==> src/rtl/mem_access_unit.sv <==
// MEM stage behind the ALU: formats stores, drives a req/ack data bus,
// extracts and extends load data, and returns one writeback beat per accepted op.
module mem_access_unit #(
  parameter int WORD_LEN = 32
) (
  input  logic                clk,
  input  logic                rst,
  input  logic                ex_valid,
  output logic                ex_ready,
  input  logic [WORD_LEN-1:0] alu_out,
  input  logic [WORD_LEN-1:0] store_data,
  input  logic                mem_read,
  input  logic                mem_write,
  input  logic [2:0]          funct3,
  input  logic [4:0]          rd_in,
  output logic                dmem_req,
  output logic                dmem_we,
  output logic [WORD_LEN-1:0] dmem_addr,
  output logic [3:0]          dmem_be,
  output logic [WORD_LEN-1:0] dmem_wdata,
  input  logic                dmem_ack,
  input  logic [WORD_LEN-1:0] dmem_rdata,
  output logic                wb_valid,
  output logic [WORD_LEN-1:0] wb_data,
  output logic [4:0]          wb_rd,
  output logic                fault
);

  typedef enum logic [1:0] {
    IDLE = 2'd0,
    BUS  = 2'd1,
    DONE = 2'd2
  } state_t;

  state_t      state;
  logic [1:0]  addr_lo;
  logic [2:0]  op_f3;
  logic [4:0]  op_rd;
  logic        op_load;

  function automatic logic access_fault(input logic [2:0] fn, input logic [1:0] a,
                                        input logic rd_op, input logic wr_op);
    logic bad;
    case (fn)
      3'b000, 3'b100: bad = 1'b0;
      3'b001, 3'b101: bad = a[0];
      3'b010:         bad = (a != 2'b00);
      default:        bad = 1'b1;
    endcase
    return bad | (rd_op & wr_op);
  endfunction

  // Only B/H/W sizes survive the fault check, so funct3[1:0] selects the width.
  function automatic logic [3:0] store_be(input logic [2:0] fn, input logic [1:0] a);
    logic [3:0] be;
    case (fn[1:0])
      2'b00:   be = 4'b0001 << a;
      2'b01:   be = 4'b0011 << a;
      default: be = 4'b1111;
    endcase
    return be;
  endfunction

  function automatic logic [31:0] store_wdata(input logic [2:0] fn, input logic [31:0] d);
    logic [31:0] w;
    case (fn[1:0])
      2'b00:   w = {4{d[7:0]}};
      2'b01:   w = {2{d[15:0]}};
      default: w = d;
    endcase
    return w;
  endfunction

  function automatic logic [31:0] load_format(input logic [2:0] fn, input logic [1:0] a,
                                              input logic [31:0] r);
    logic [7:0]  b;
    logic [15:0] h;
    logic [31:0] res;
    case (a)
      2'b00:   b = r[7:0];
      2'b01:   b = r[15:8];
      2'b10:   b = r[23:16];
      default: b = r[31:24];
    endcase
    h = a[1] ? r[31:16] : r[15:0];
    case (fn)
      3'b000:  res = {{24{b[7]}}, b};
      3'b100:  res = {24'd0, b};
      3'b001:  res = {{16{h[15]}}, h};
      3'b101:  res = {16'd0, h};
      default: res = r;
    endcase
    return res;
  endfunction

  // Control FSM with every output registered.
  always_ff @(posedge clk) begin
    if (rst) begin
      state      <= IDLE;
      ex_ready   <= 1'b1;
      dmem_req   <= 1'b0;
      dmem_we    <= 1'b0;
      dmem_addr  <= 32'd0;
      dmem_be    <= 4'd0;
      dmem_wdata <= 32'd0;
      wb_valid   <= 1'b0;
      wb_data    <= 32'd0;
      wb_rd      <= 5'd0;
      fault      <= 1'b0;
      addr_lo    <= 2'd0;
      op_f3      <= 3'd0;
      op_rd      <= 5'd0;
      op_load    <= 1'b0;
    end else begin
      case (state)
        IDLE: begin
          wb_valid <= 1'b0;
          if (ex_valid && ex_ready) begin
            ex_ready <= 1'b0;
            addr_lo  <= alu_out[1:0];
            op_f3    <= funct3;
            op_rd    <= rd_in;
            op_load  <= mem_read;
            if (!mem_read && !mem_write) begin
              state    <= DONE;
              wb_valid <= 1'b1;
              wb_data  <= alu_out;
              wb_rd    <= rd_in;
              fault    <= 1'b0;
            end else if (access_fault(funct3, alu_out[1:0], mem_read, mem_write)) begin
              state    <= DONE;
              wb_valid <= 1'b1;
              wb_data  <= 32'd0;
              wb_rd    <= 5'd0;
              fault    <= 1'b1;
            end else begin
              state      <= BUS;
              dmem_req   <= 1'b1;
              dmem_we    <= mem_write;
              dmem_addr  <= {alu_out[31:2], 2'b00};
              dmem_be    <= mem_write ? store_be(funct3, alu_out[1:0]) : 4'b1111;
              dmem_wdata <= mem_write ? store_wdata(funct3, store_data) : 32'd0;
            end
          end
        end
        BUS: begin
          if (dmem_ack) begin
            state    <= DONE;
            dmem_req <= 1'b0;
            wb_valid <= 1'b1;
            fault    <= 1'b0;
            if (op_load) begin
              wb_data <= load_format(op_f3, addr_lo, dmem_rdata);
              wb_rd   <= op_rd;
            end else begin
              wb_data <= 32'd0;
              wb_rd   <= 5'd0;
            end
          end
        end
        DONE: begin
          state    <= IDLE;
          wb_valid <= 1'b0;
          ex_ready <= 1'b1;
        end
        default: begin
          state    <= IDLE;
          wb_valid <= 1'b0;
          dmem_req <= 1'b0;
          ex_ready <= 1'b1;
        end
      endcase
    end
  end

endmodule

==> config.mk <==
export PLATFORM = ihp-sg13g2
export DESIGN_NAME = mem_access_unit
export DESIGN_NICKNAME = d
export VERILOG_FILES = /design/src/rtl/mem_access_unit.sv
export SDC_FILE = /design/constraint.sdc
export NUM_CORES = 1
export LEC_CHECK = 0
export BUFFER_PORTS_ARGS = -buffer_cell sg13g2_buf_2
export CAP_MARGIN = 20
export CORE_ASPECT_RATIO = 1.1
export CORE_MARGIN = 20
export CORE_UTILIZATION = 40
export CTS_CLUSTER_DIAMETER = 50
export DETAILED_ROUTE_END_ITERATION = 16
export SLEW_MARGIN = 20
export SYNTH_ARGS = -nofsm -noshare
export SYNTH_HDL_FRONTEND = slang
export SYNTH_SLANG_ARGS = --single-unit
==> constraint.sdc <==
create_clock -name clk -period 1.2 [get_ports clk]
set_input_delay 0.06 -clock clk [delete_from_list [all_inputs] [get_ports clk]]
set_output_delay 0.06 -clock clk [all_outputs]
set_load 0.03 [all_outputs]
# Yosys cells after proc, flatten, opt, wreduce, memory -nomap -nowiden
# Index checks and enable logic that the tools add are counted.
[op_classes]
reduce_logical = 19
shifts = 2
bitwise_logic = 6
n_mux = 45
eq_ne = 17
[op_table]
columns = ["operator", "n"]
rows = [
  ["32-bit two-way mux", 6],
  ["32-bit one-hot mux with 2 select lines", 2],
  ["32-bit one-hot mux with 4 select lines", 1],
  ["5-bit two-way mux", 5],
  ["8-bit one-hot mux with 3 select lines", 1],
  ["1-bit two-way mux", 16],
  ["16-bit two-way mux", 1],
  ["3-bit equality test (second input constant)", 4],
  ["5-bit one-hot mux with 2 select lines", 1],
  ["2-bit two-way mux", 4],
  ["2-bit inequality test (second input constant)", 4],
  ["4-bit one-hot mux with 2 select lines", 1],
  ["4-bit AND reduction", 2],
  ["2-bit by 1-bit equality test with 1-bit output (second input constant)", 3],
  ["3-bit by 1-bit equality test with 1-bit output (second input constant)", 2],
  ["2-bit zero test", 3],
  ["3-bit zero test", 2],
  ["1-bit one-hot mux with 2 select lines", 3],
  ["1-bit one-hot mux with 3 select lines", 2],
  ["2-bit AND reduction", 3],
  ["5-bit AND reduction", 1],
  ["2-bit equality test (second input constant)", 2],
  ["4-bit two-way mux", 1],
  ["1-bit NOT", 4],
  ["11 further kinds", 15],
]
[word_totals]
in_bits = 110
ff_bits = 121
output_inout_bits = 110

# Logic depth before layout (Yosys ltp)
# Gate-level depths: netlist (run 1).
[depth]
depth_word = 12
mapped_depth = 9

# Least setup slack after synthesis (run 1)
# Ideal clock, no wire load.
[synth_path]
kind = "register to register"
startpoint = "register ex_ready"
endpoint = "register wb_data[13]"
t_required_ns = 1.061
path_stages_with_launch = 8
n_path_buf = 3
setup_ns = 0.139
slack_ns = 0.013
synth_period_minus_slack_ns = 1.187
arrival_ns = 1.048
cell_sequence = "dfrbpq_1 nand3b_1 a21o_1 a21o_2 buf_8 buf_16 buf_8 a221oi_1"
[synth_via]
elab_chain_cells = 3
[synth_lines]
columns = ["element", "line_no", "rtl"]
rows = [
  ["start, declared", "9", "output logic ex_ready,"],
  ["start signal, assigned", "100", "ex_ready <= 1'b1;"],
  ["start signal, assigned", "119", "ex_ready <= 1'b0;"],
  ["start signal, assigned", "164", "ex_ready <= 1'b1;"],
  ["1-bit logical AND", "118", "if (ex_valid && ex_ready) begin"],
  ["2-bit inequality test (no line)", "--", ""],
  ["4-bit AND reduction (no line)", "--", ""],
  ["end signal, assigned", "127", "wb_data <= alu_out;"],
  ["end signal, assigned", "153", "wb_data <= load_format(op_f3, addr_lo, dmem_rdata);"],
  ["end, declared", "24", "output logic [WORD_LEN-1:0] wb_data,"],
]
# No other way between the ends.
# A chain may end at the register's enable or synchronous reset.

# Worst setup path in the final report (run 1)
[layout_path]
startpoint = "input alu_out[0]"
endpoint = "register dmem_wdata[22]"
[layout_via]
elab_chain_cells = 9
[layout_lines]
columns = ["element", "line_no", "rtl"]
rows = [
  ["start, declared", "10", "input logic [WORD_LEN-1:0] alu_out,"],
  ["2-bit nonzero test", "47", "3'b010: bad = (a != 2'b00);"],
  ["1-bit one-hot mux with 3 select lines (*)", "44", "case (fn)"],
  ["1-bit two-way mux (*)", "124", "if (!mem_read && !mem_write) begin"],
  ["1-bit two-way mux (*)", "118", ""],
  ["1-bit two-way mux (*)", "115", "case (state)"],
  ["1-bit two-way mux (*)", "98", "if (rst) begin"],
  ["1-bit bitwise OR (*)", "50", "return bad | (rd_op & wr_op);"],
  ["1-bit NOT (no line) (*)", "--", ""],
  ["4-bit AND reduction (no line) (*)", "--", ""],
  ["end signal, assigned", "142", "dmem_wdata <= mem_write ? store_wdata(funct3, store_data) : 32'd0;"],
  ["end, declared", "20", "output logic [WORD_LEN-1:0] dmem_wdata,"],
]
# Every way passes the cells marked *; elsewhere a longest branch is shown, timed or not. The select of a mux whose other input is x is not followed.

==> results of run 1 <==
-- flip-flops by register name, indices dropped and copies added, names as in the netlist --
| signal | flops |
|---|---|
| wb_valid | 1 |
| state | 2 |
| op_rd | 5 |
| fault | 1 |
| dmem_req | 1 |
| addr_lo | 2 |
| dmem_be | 4 |
| wb_rd | 5 |
| dmem_we | 1 |
| ex_ready | 1 |
| wb_data | 32 |
| dmem_addr | 30 |
| dmem_wdata | 32 |
| op_load | 1 |
| op_f3 | 3 |
-- metrics by stage --
| step | total power [W] | setup slack (ns) | cell area, µm² | util [%] |
|---|---|---|---|---|
| final | 0.0130 | 0.0114 | 18400 | 62.7 |
| after global routing | 0.0134 | -0.0276 | 18400 | 62.7 |
| after CTS | 0.0130 | 0.00805 | 18300 | 62.1 |
| after detailed placement | 0.00725 | -0.0530 | 15100 | 51.2 |
| after global placement | 0.00723 | 0.00251 | 15100 | 51.2 |
| after floorplan | 0.00673 | 0.0135 | 13000 | - |
-- path summary, 6_finish.rpt --
path | cells after the start | from | to
max | 9 | alu_out[0] | dmem_wdata[22]$_SDFFE_PP0P_
min | 5 | dmem_rdata[15] | wb_data[15]$_SDFFE_PP0P_
max reg2reg | 7 | state[0]$_SDFFE_PP0P_ | dmem_wdata[22]$_SDFFE_PP0P_
min reg2reg | 2 | dmem_wdata[27]$_SDFFE_PP0P_ | dmem_wdata[27]$_SDFFE_PP0P_
-- cell usage in the layout (no fill, tap or decap), types with 4 or more instances in the layout --
cell | netlist | routed
a21o_1 | 20 | 20
a21oi_1 | 98 | 97
a221oi_1 | 58 | 58
a22oi_1 | 16 | 16
and2_1 | 12 | 12
buf_1 | 30 | 74
buf_16 | 3 | 17
buf_2 | 13 | 240
buf_4 | 8 | 11
buf_8 | 19 | 48
dfrbpq_1 | 121 | 118
dlygate4sd3_1 | 0 | 99
inv_1 | 53 | 60
mux2_1 | 13 | 13
nand2_1 | 117 | 117
nand2b_1 | 13 | 12
nand3_1 | 19 | 19
nor2_1 | 23 | 22
nor2_2 | 3 | 4
nor2b_1 | 18 | 18
nor3_1 | 35 | 31
nor3_2 | 1 | 5
o21ai_1 | 20 | 20
or2_1 | 6 | 6
tiehi | 1 | 121
-- power breakdown --
part           internal (W)  total (W)  switching [W]
registers           0.00577    0.00585      0.0000854
logic              0.000741    0.00161       0.000867
clock network       0.00396    0.00554        0.00158
-- timing repair --
item / 4_1_cts / 5_1_grt
hold buffers: 99 / 0
pin swaps: 3 / 7
setup buffers: 3 / 10
gates resized for setup: 1 / 21
endpoints found under the hold margin: 109 / 0
setup endpoints to repair: 17 / 78
-- final cells by class --
type,count,share of cell area [%]
Multi-Input combinational cell,492,26.5
Tie cell,123,4.84
Timing Repair Buffer,440,26.5
Inverter,54,1.60
Clock inverter,7,0.207
Sequential cell,121,32.2
Clock buffer,49,8.16
-- critical path, stage by stage --
cell,delay [ns]
dlygate4sd3_1,0.35
buf_2,0.13
a21oi_1,0.08
or2_2,0.17
and3_2,0.14
buf_1,0.08
buf_1,0.09
nor2_2,0.17
a21o_1,0.17
-- cell families (layout without fill, tap and decap cells) --
kind of cell,Yosys count,after routing,share of synthesized area [%]
xor gates and xnor gates,1,1,0.120
buffers and inverters,127,550,11.0
and+or+nand+nor,265,265,18.5
muxes,13,13,1.95
DFF,121,121,48.9
other,2,123,0.120
AOI/OAI and AO/OA,213,213,19.4
-- Yosys cell counts --
cell type,n,area (µm²)
buf_16,3,136
nor4_1,1,10.9
nor2b_1,18,163
and4_1,3,43.5
nand3_1,19,172
inv_2,1,7.26
a221oi_1,58,842
nor2_1,23,167
tiehi,1,7.26
buf_2,13,118
mux2_1,13,236
or2_2,1,10.9
or3_1,3,38.1
nand4_1,1,10.9
buf_8,19,448
nor2b_2,2,25.4
and2_1,12,109
dfrbpq_1,121,5930
and3_1,2,25.4
a22oi_1,16,174
and3_2,1,12.7
nor4_2,1,21.8
a21o_1,20,254
a21oi_1,98,889
nand2b_1,13,118
nand3b_1,3,38.1
o21ai_1,20,181
inv_1,53,288
buf_1,30,218
nor2_2,3,32.7
nand2_1,117,849
or2_1,6,54.4
tielo,1,7.26
nor3_1,35,318
nor3_2,1,16.3
a21o_2,1,14.5
buf_4,8,116
xor2_1,1,14.5
-- per-layer routing --
layer / up-vias / share of wire, % / track usage, %
Metal1: 3645 / - / -
Metal2: 3194 / 52 / 25.2
Metal3: 179 / 45 / 16.5
Metal4: 4 / 2.9 / 0.376
Metal5: - / 0.16 / 0.0536
==> impl_metrics.toml, run 1 <==
[place]
numPortBuffers = 217
hpwl_um = 26700
place_congestion = 0.570
dp_cells = 1119

[drt]
wl_metal2_um = 18400
antenna_left = 0
wl_metal4_um = 1040
wl_um = 35400
dr_total_vias = 7022
drc = 0
viasPerCell = 5.46
drt_first_pass_iters = 5
wl_metal3_um = 15900
drtIter0Drc = 334
wl_per_cell_um = 27.5

[setup_path]
startpoint_type = "input pin"
crit_path_end_kind = "flip-flop"
crit_required_ns = 1.45
worstSetupPathType = "in -> reg"
path_max_fanout = 8
arrival_ns = 1.44
ff2ff_setup_slack_ns = 0.03

[final_layout]
multi_input_area_um2 = 4890
nets = 1391
syn_to_final_growth_pct = 52.2
fillCellCount = 1480
area.sequential_um2 = 5930
drive_gt1_share_pct = 26.2
diodes = 0
instances_no_fill = 1286

[timing]
drv_slew = 0
whs_ns = 0.0314
period_share_pct = 99.1
tns_ns = 0
rsz0062_at_grt = "yes"
worst_pin_slew_ns = 0.252
fmaxAchievable_mhz = 841
min_period_ns = 1.19
hold_violations = 0
drv_fanout = 1
slew_headroom_pct = 89.9
skew_ns = 0.0129
setup_viol = 0

[synth]
syn-instance-count = 742
ys_warn_count = 1
seq_area_frac_synth_pct = 48.9
syn_area_um2 = 12100
syn_area_per_cell_um2 = 16.3
synth_cell_type_count = 38
yosys_register_bits = 121

[clocking]
cts_tree = "built"
clk_pin_slew_ns = 0.02
cts_sinks = 121
htreeDepth = 5
cts_buffer_depth = 3
clock_latency_ns = 0.37
numCtsBuffers = 49
cts-root-buf = "buf_8"

[run_status]
violations = "max-fanout violations"
outcome = "complete, but fails checks"

[floorplanning]
rows = 47
pin_count = 220
die_w_um = 206
die-area_um2 = 45800
n_tap_cell = 0
core_area_um2 = 29400
die_h_um = 223
start_util_pct = 41.2

[power_and_ir_drop]
p_leak_nw = 840
vdd_drop_max_uv = 13400
power.density_nw_per_um2 = 705

[global_route]
grt_pass1_wl_um = 52300
track_usage_pct = 10.3
grt_overflow = 0
grt_max_degree = 17
antenna_found_initial = 0
grt_pass1_vias = 7400

[hold_path]
min_path_type = "in -> reg"

[flow_run]
max_cap_violations = 0
No activity file was read; power rests on OpenSTA's default activity.
==> inputs of run 2 (changes only) <==
- CORE_UTILIZATION: 40 -> 50
- PLACE_DENSITY: default -> 0.78
==> run 2 against run 1 <==
Against the previous run: highest routed layer is now Metal4; critical path type is now reg -> reg; the run ends with max-fanout violations, negative setup slack unresolved; global-route usage increased by 2.3 points; largest cell class unchanged; non-clock buffer count decreased by 1; cell area increased by 0.11%; sequential share of layout area about the same; first-iteration DRC count increased by 66%; cell count about the same.
==> impl_metrics.toml, run 2 (same netlist as run 1, synthesis figures left out) <==
[place]
numPortBuffers = 217
dp_cells = 1119
hpwl_um = 26000
place_congestion = 0.607

[final_layout]
instances_no_fill = 1285
final_common_cell = "buf_2"
nets = 1390
syn_to_final_growth_pct = 52.4
reg_top3 = "dmem_wdata: 32 flops, wb_data: 32 flops, dmem_addr: 30 flops"
diodes = 0
final_cell_mix = "237 x buf_2, 121 x tiehi, 117 x dfrbpq_1"
drive_gt1_share_pct = 26.6

[setup_path]
regToRegEndpoint = "wb_data[22]$_SDFFE_PP0P_"
critPathLaunch = "state[0]$_SDFFE_PP0P_"
slowest_stage = "dfrbpq_2"
arrival_ns = 1.45
crit_path_frequent_cell = "a221oi_1"
worstSetupPathType = "reg -> reg"
reg2reg_from = "state[0]$_SDFFE_PP0P_"
path_max_fanout = 8
cpPeakStageDelay_ns = 0.19
cp-endpoint = "wb_data[22]$_SDFFE_PP0P_"
crit_path_end_kind = "flip-flop"
cp_cell_sequence = "nand3b_1 > a21o_1 > a21o_2 > buf_8 > buf_2 > a221oi_1 > a221oi_1"
startpoint_type = "flip-flop"
rr_worst_depth = 7
crit_required_ns = 1.43
ff2ff_setup_slack_ns = -0.02

[drt]
drt_first_pass_iters = 5
wl_metal2_um = 19400
drc = 0
wl_per_cell_um = 28.7
wl_metal3_um = 15000
drtIter0Drc = 556
dr_total_vias = 7444
viasPerCell = 5.79
wl_metal4_um = 2440
wl_um = 36800
antenna_left = 0
highest_layer = "Metal4"

[floorplanning]
die_h_um = 203
rows = 42
die-area_um2 = 38300
pin_count = 220
core_area_um2 = 23500
n_tap_cell = 0
die_w_um = 188
start_util_pct = 51.6

[timing]
tns_ns = -0.0274
setup_viol = 2
fmaxAchievable_mhz = 822
worst_slack_ns = -0.0172
period_share_pct = 101
whs_ns = 0.0147
rsz0062_at_grt = "yes"
skew_ns = 0.0106
min_period_ns = 1.22
hold_violations = 0
slew_headroom_pct = 89.2
drv_fanout = 1
worst_pin_slew_ns = 0.270
drv_slew = 0

[global_route]
antenna_found_initial = 0
track_usage_pct = 12.6
grt_overflow = 0
grt_max_degree = 17
grt_pass1_wl_um = 54000
grt_pass1_vias = 7399

[power_and_ir_drop]
switching_power_w = 0.00257
power.density_nw_per_um2 = 708
seq_power_share_pct = 44.8
netSwitchingFraction_pct = 19.7
p_leak_nw = 486
vdd_drop_max_uv = 18600
p_clk_share_pct = 42.5
combPwrFrac_pct = 12.8
finalPower_w = 0.0131
p_int_w = 0.0105

[clocking]
clock_latency_ns = 0.37
cts_tree = "built"
cts-root-buf = "buf_8"
clk_pin_slew_ns = 0.02
numCtsBuffers = 49
htreeDepth = 5
cts_sinks = 121
cts_buffer_depth = 3

[run_status]
violations = "max-fanout violations, negative setup slack"
outcome = "complete, but fails checks"

[flow_run]
max_cap_violations = 0

[hold_path]
min_path_type = "in -> reg"
## run 2: how the worst min path moves through the flow
stage,slack [ns],endpoint,from,cells after the start
final,0.01,wb_valid$_SDFFE_PP0P_,rst,3
after detailed placement,0.25,dmem_addr[25]$_SDFFE_PP0P_,alu_out[25],3
after CTS,0.0003,wb_data[23]$_SDFFE_PP0P_,dmem_rdata[23],3
after global routing,0.01,wb_valid$_SDFFE_PP0P_,rst,3
after floorplan,0.17,dmem_addr[10]$_SDFFE_PP0P_,alu_out[10],2
after global placement,0.24,dmem_addr[4]$_SDFFE_PP0P_,alu_out[4],3
## run 2: stage by stage
stage | util, % | instance area, µm² | worst slack [ns]
after floorplan | - | 13000 | 0.0135
after detailed placement | 64.0 | 15000 | -0.101
after global placement | 64.0 | 15000 | 0.0148
after global routing | 78.6 | 18500 | -0.0891
final | 78.6 | 18500 | -0.0172
after CTS | 77.1 | 18100 | 0.0000165
## run 2: final cells by class
type                       instances  area (µm²)
tie                              123         893
sequential                       121        5930
clock buffer                      49        1500
clock inverter                     7        38.1
multi-input combinational        492        4880
inverter                          54         296
fill                             921        5010
timing repair buffer             439        4910
## run 2: worst max-delay path: cells and delay by family, from the launching register on
family / cells / cell delay, ns
simple gates: 1 / 0.13
buf+inv: 2 / 0.22
flops: 1 / 0.19
compound gates: 4 / 0.54
## run 2: layer usage
metal | global-route usage [%] | up-vias
Metal5 | 0 | -
Metal3 | 18.2 | 335
Metal1 | - | 3647
Metal4 | 1.08 | 0
Metal2 | 32.7 | 3462
## run 2: repair_timing
item / 4_1_cts / 5_1_grt
setup buffers: 4 / 14
hold buffers: 91 / 1
pin swaps: 4 / 28
endpoints found under the hold margin: 104 / 1
gates resized for setup: 4 / 43
endpoints found under the setup margin: 23 / 60
## run 2: power by group through the flow
stage	clock [W]	combinational [W]	sequential (W)
after floorplan	0	0.000685	0.00604
after CTS	0.00556	0.00154	0.00585
final	0.00555	0.00167	0.00585
after detailed placement	0	0.00135	0.00589
after global routing	0.00579	0.00179	0.00587
after global placement	0	0.00133	0.00588
==> inputs of run 3 (changes only) <==
- ABC_AREA: default -> 1
- PLACE_DENSITY: 0.78 -> 0.87
==> run 3 against run 2 <==
Against the previous run: the flow still finishes with violations (max-fanout violations, negative setup slack); cell area increased by 8.2%; maximum frequency decreased by 15%; sequential share of layout area decreased by 2.4 points; global-route usage increased by 0.63 points; routed wire length increased by 29%; largest cell class unchanged.
==> impl_metrics.toml, run 3 <==
[floorplanning]
rows = 42
n_tap_cell = 0
core_area_um2 = 23500
die_w_um = 189
die_h_um = 204
pin_count = 220
die-area_um2 = 38400
start_util_pct = 51.7

[setup_path]
startpoint_type = "flip-flop"
ff2ff_setup_slack_ns = -0.23
reg2reg_from = "op_f3[0]$_SDFFE_PP0P_"
cp_top_family = "compound AO/OA/AOI/OAI gates"
rr_worst_depth = 8
cpPeakStageDelay_ns = 0.34
slowest_stage = "a21oi_1"
crit_required_ns = 1.45
crit_path_end_kind = "flip-flop"
arrival_ns = 1.68
path_max_fanout = 8
worstSetupPathType = "reg -> reg"
regToRegEndpoint = "wb_data[5]$_SDFFE_PP0P_"
cp_cell_sequence = "inv_1 > nand2_1 > a21oi_1 > nand2_1 > o21ai_1 > a21oi_1 > nor2_1 > nor2_1"
path_buf_inv = 1

[timing]
slew_headroom_pct = 85.3
min_period_ns = 1.43
worst_pin_slew_ns = 0.369
worst_slack_ns = -0.231
hold_violations = 0
drv_fanout = 1
rsz0062_at_grt = "yes"
fmaxAchievable_mhz = 699
skew_ns = 0.00962
setup_viol = 98
tns_ns = -9.68
drv_slew = 0
period_share_pct = 119

[synth]
netlist_top_cells_count = "174 x nand2_1, 121 x dfrbpq_1, 113 x a21oi_1"
seq_area_frac_synth_pct = 48.7
synth_compound_area_share_pct = 19.4
syn-instance-count = 858
yosysTopAreaCell = "dfrbpq_1"
yosys_register_bits = 121
synth_top_cell_area_share_pct = 48.7
syn_area_um2 = 12200
synthMuxAreaShare_pct = 0
synth_comb_area_leader = "simple AND/OR/NAND/NOR gates"
synth_flop_cell = "dfrbpq_1"
ys_warn_count = 1
synthSimpleGateAreaFrac_pct = 23.9
synth-xor-area-share_pct = 0
syn_area_per_cell_um2 = 14.2
yosysMostFrequentCell = "nand2_1"
synth_cell_type_count = 25
synthTopCellsByArea = "dfrbpq_1 49%, nand2_1 10%, a21oi_1 8.4%"

[clocking]
cts_sinks = 121
numCtsBuffers = 49
htreeDepth = 5
clk_pin_slew_ns = 0.03
clock_latency_ns = 0.37
cts_buffer_depth = 3
cts-root-buf = "buf_8"
cts_tree = "built"

[final_layout]
reg_top3 = "dmem_wdata: 32 flops, wb_data: 32 flops, dmem_addr: 30 flops"
diodes = 0
instances_no_fill = 1417
final_cell_mix = "236 x buf_2, 161 x nand2_1, 121 x tiehi"
fillCellCount = 644
nets = 1522
finalCoreUtilization_pct = 84.8
syn_to_final_growth_pct = 64.2
drive_gt1_share_pct = 34.3
final_common_cell = "buf_2"

[drt]
drt_first_pass_iters = 5
antenna_left = 0
dr_total_vias = 8969
drc = 0
viasPerCell = 6.33
wl_um = 47700
wl_metal2_um = 22200
wl_per_cell_um = 33.7
wl_metal3_um = 18200
wl_metal4_um = 7000
drtIter0Drc = 986

[place]
dp_slack_ns = -0.184
dp_cells = 1253
hpwl_um = 26100
numPortBuffers = 217
place_congestion = 0.610

[global_route]
grt_max_degree = 17
grt_overflow = 0
grt_pass1_wl_um = 57400
grt_pass1_vias = 7855
track_usage_pct = 13.2
antenna_found_initial = 0

[power_and_ir_drop]
p_leak_nw = 475
power.density_nw_per_um2 = 736
vdd_drop_max_uv = 12100

[hold_path]
min_path_type = "in -> reg"
min_from = "alu_out[1]"
worstHoldEndpoint = "dmem_be[0]$_SDFFE_PP0P_"
hold_path_depth = 4

[flow_run]
max_cap_violations = 0

[run_status]
violations = "max-fanout violations, negative setup slack"
outcome = "complete, but fails checks"
==> run 3: cell types whose count changed after synthesis, moves of 26 or more <==
cell / before / now
nor2_1: 23 / 87
o21ai_1: 20 / 84
a221oi_1: 58 / 0
nand2_1: 117 / 174
nor3_1: 35 / 2
a21oi_2: 0 / 29
nand2_2: 0 / 26
==> run 3: cells by family (layout without fill, tap and decap cells) <==
family,Yosys count,in the layout
compound gates,240,240
buf+inv,133,571
flops,121,121
other cells,2,123
simple gates,362,362
==> run 3: power by group <==
| group | total (W) | switching [W] | internal, W |
|---|---|---|---|
| Combinational | 0.00294 | 0.00166 | 0.00128 |
| Clock | 0.00567 | 0.00170 | 0.00396 |
| Sequential | 0.00609 | 0.000169 | 0.00592 |
| Total | 0.0147 | 0.00353 | 0.0112 |
==> run 3: cell type report <==
cell class	instances	area [µm²]	area share, %
tie	123	893	4.47
clock buffer	49	1500	7.53
clock inverter	7	38.1	0.191
inverter	74	446	2.24
multi-input combinational	602	5560	27.8
sequential	121	5930	29.7
timing repair buffer	441	5600	28.0
==> run 3: layer usage <==
metal	global-route usage (%)	vias up	share of wire, %
Metal5	0	-	0.69
Metal4	1.29	65	15
Metal3	19.1	861	38
Metal2	34.4	4171	46
Metal1	-	3872	-
==> run 3: worst reg2reg max path, stage by stage (launching register included) <==
cell and delay, ns:
dfrbpq_1 0.19, inv_1 0.10, nand2_1 0.16, a21oi_1 0.34, nand2_1 0.14, o21ai_1 0.08
a21oi_1 0.17, nor2_1 0.09, nor2_1 0.06
==> run 3: timing repair <==
action | 4_1_cts | 5_1_grt
resized for setup | 26 | 150
hold endpoints to repair | 88 | 0
setup endpoints to repair | 87 | 115
hold buffers | 69 | 0
gates cloned | 0 | 0
setup buffers | 18 | 24
pin swaps | 6 | 31
==> run 3: worst max-delay path by stage <==
stage / start / endpoint / cells past startpoint
2_1_floorplan: state[1]$_SDFFE_PP0P_ / dmem_wdata[10]$_SDFFE_PP0P_ / 11
3_3_place_gp: state[1]$_SDFFE_PP0P_ / wb_data[12]$_SDFFE_PP0P_ / 9
3_5_place_dp: state[1]$_SDFFE_PP0P_ / dmem_addr[25]$_SDFFE_PP0P_ / 11
4_1_cts: state[1]$_SDFFE_PP0P_ / dmem_wdata[16]$_SDFFE_PP0P_ / 12
5_1_grt: addr_lo[1]$_SDFFE_PP0P_ / wb_data[21]$_SDFFE_PP0P_ / 9
6_report: op_f3[0]$_SDFFE_PP0P_ / wb_data[5]$_SDFFE_PP0P_ / 8
==> run 3: stage by stage <==
stage	power, W	hold WS (ns)	area [µm²]
6_report	0.0147	0.0108	20000
3_3_place_gp	0.00794	0.231	15700
5_1_grt	0.0150	0.0147	20000
3_5_place_dp	0.00799	0.238	15700
2_1_floorplan	0.00719	0.160	13000
4_1_cts	0.0138	0.00148	18700
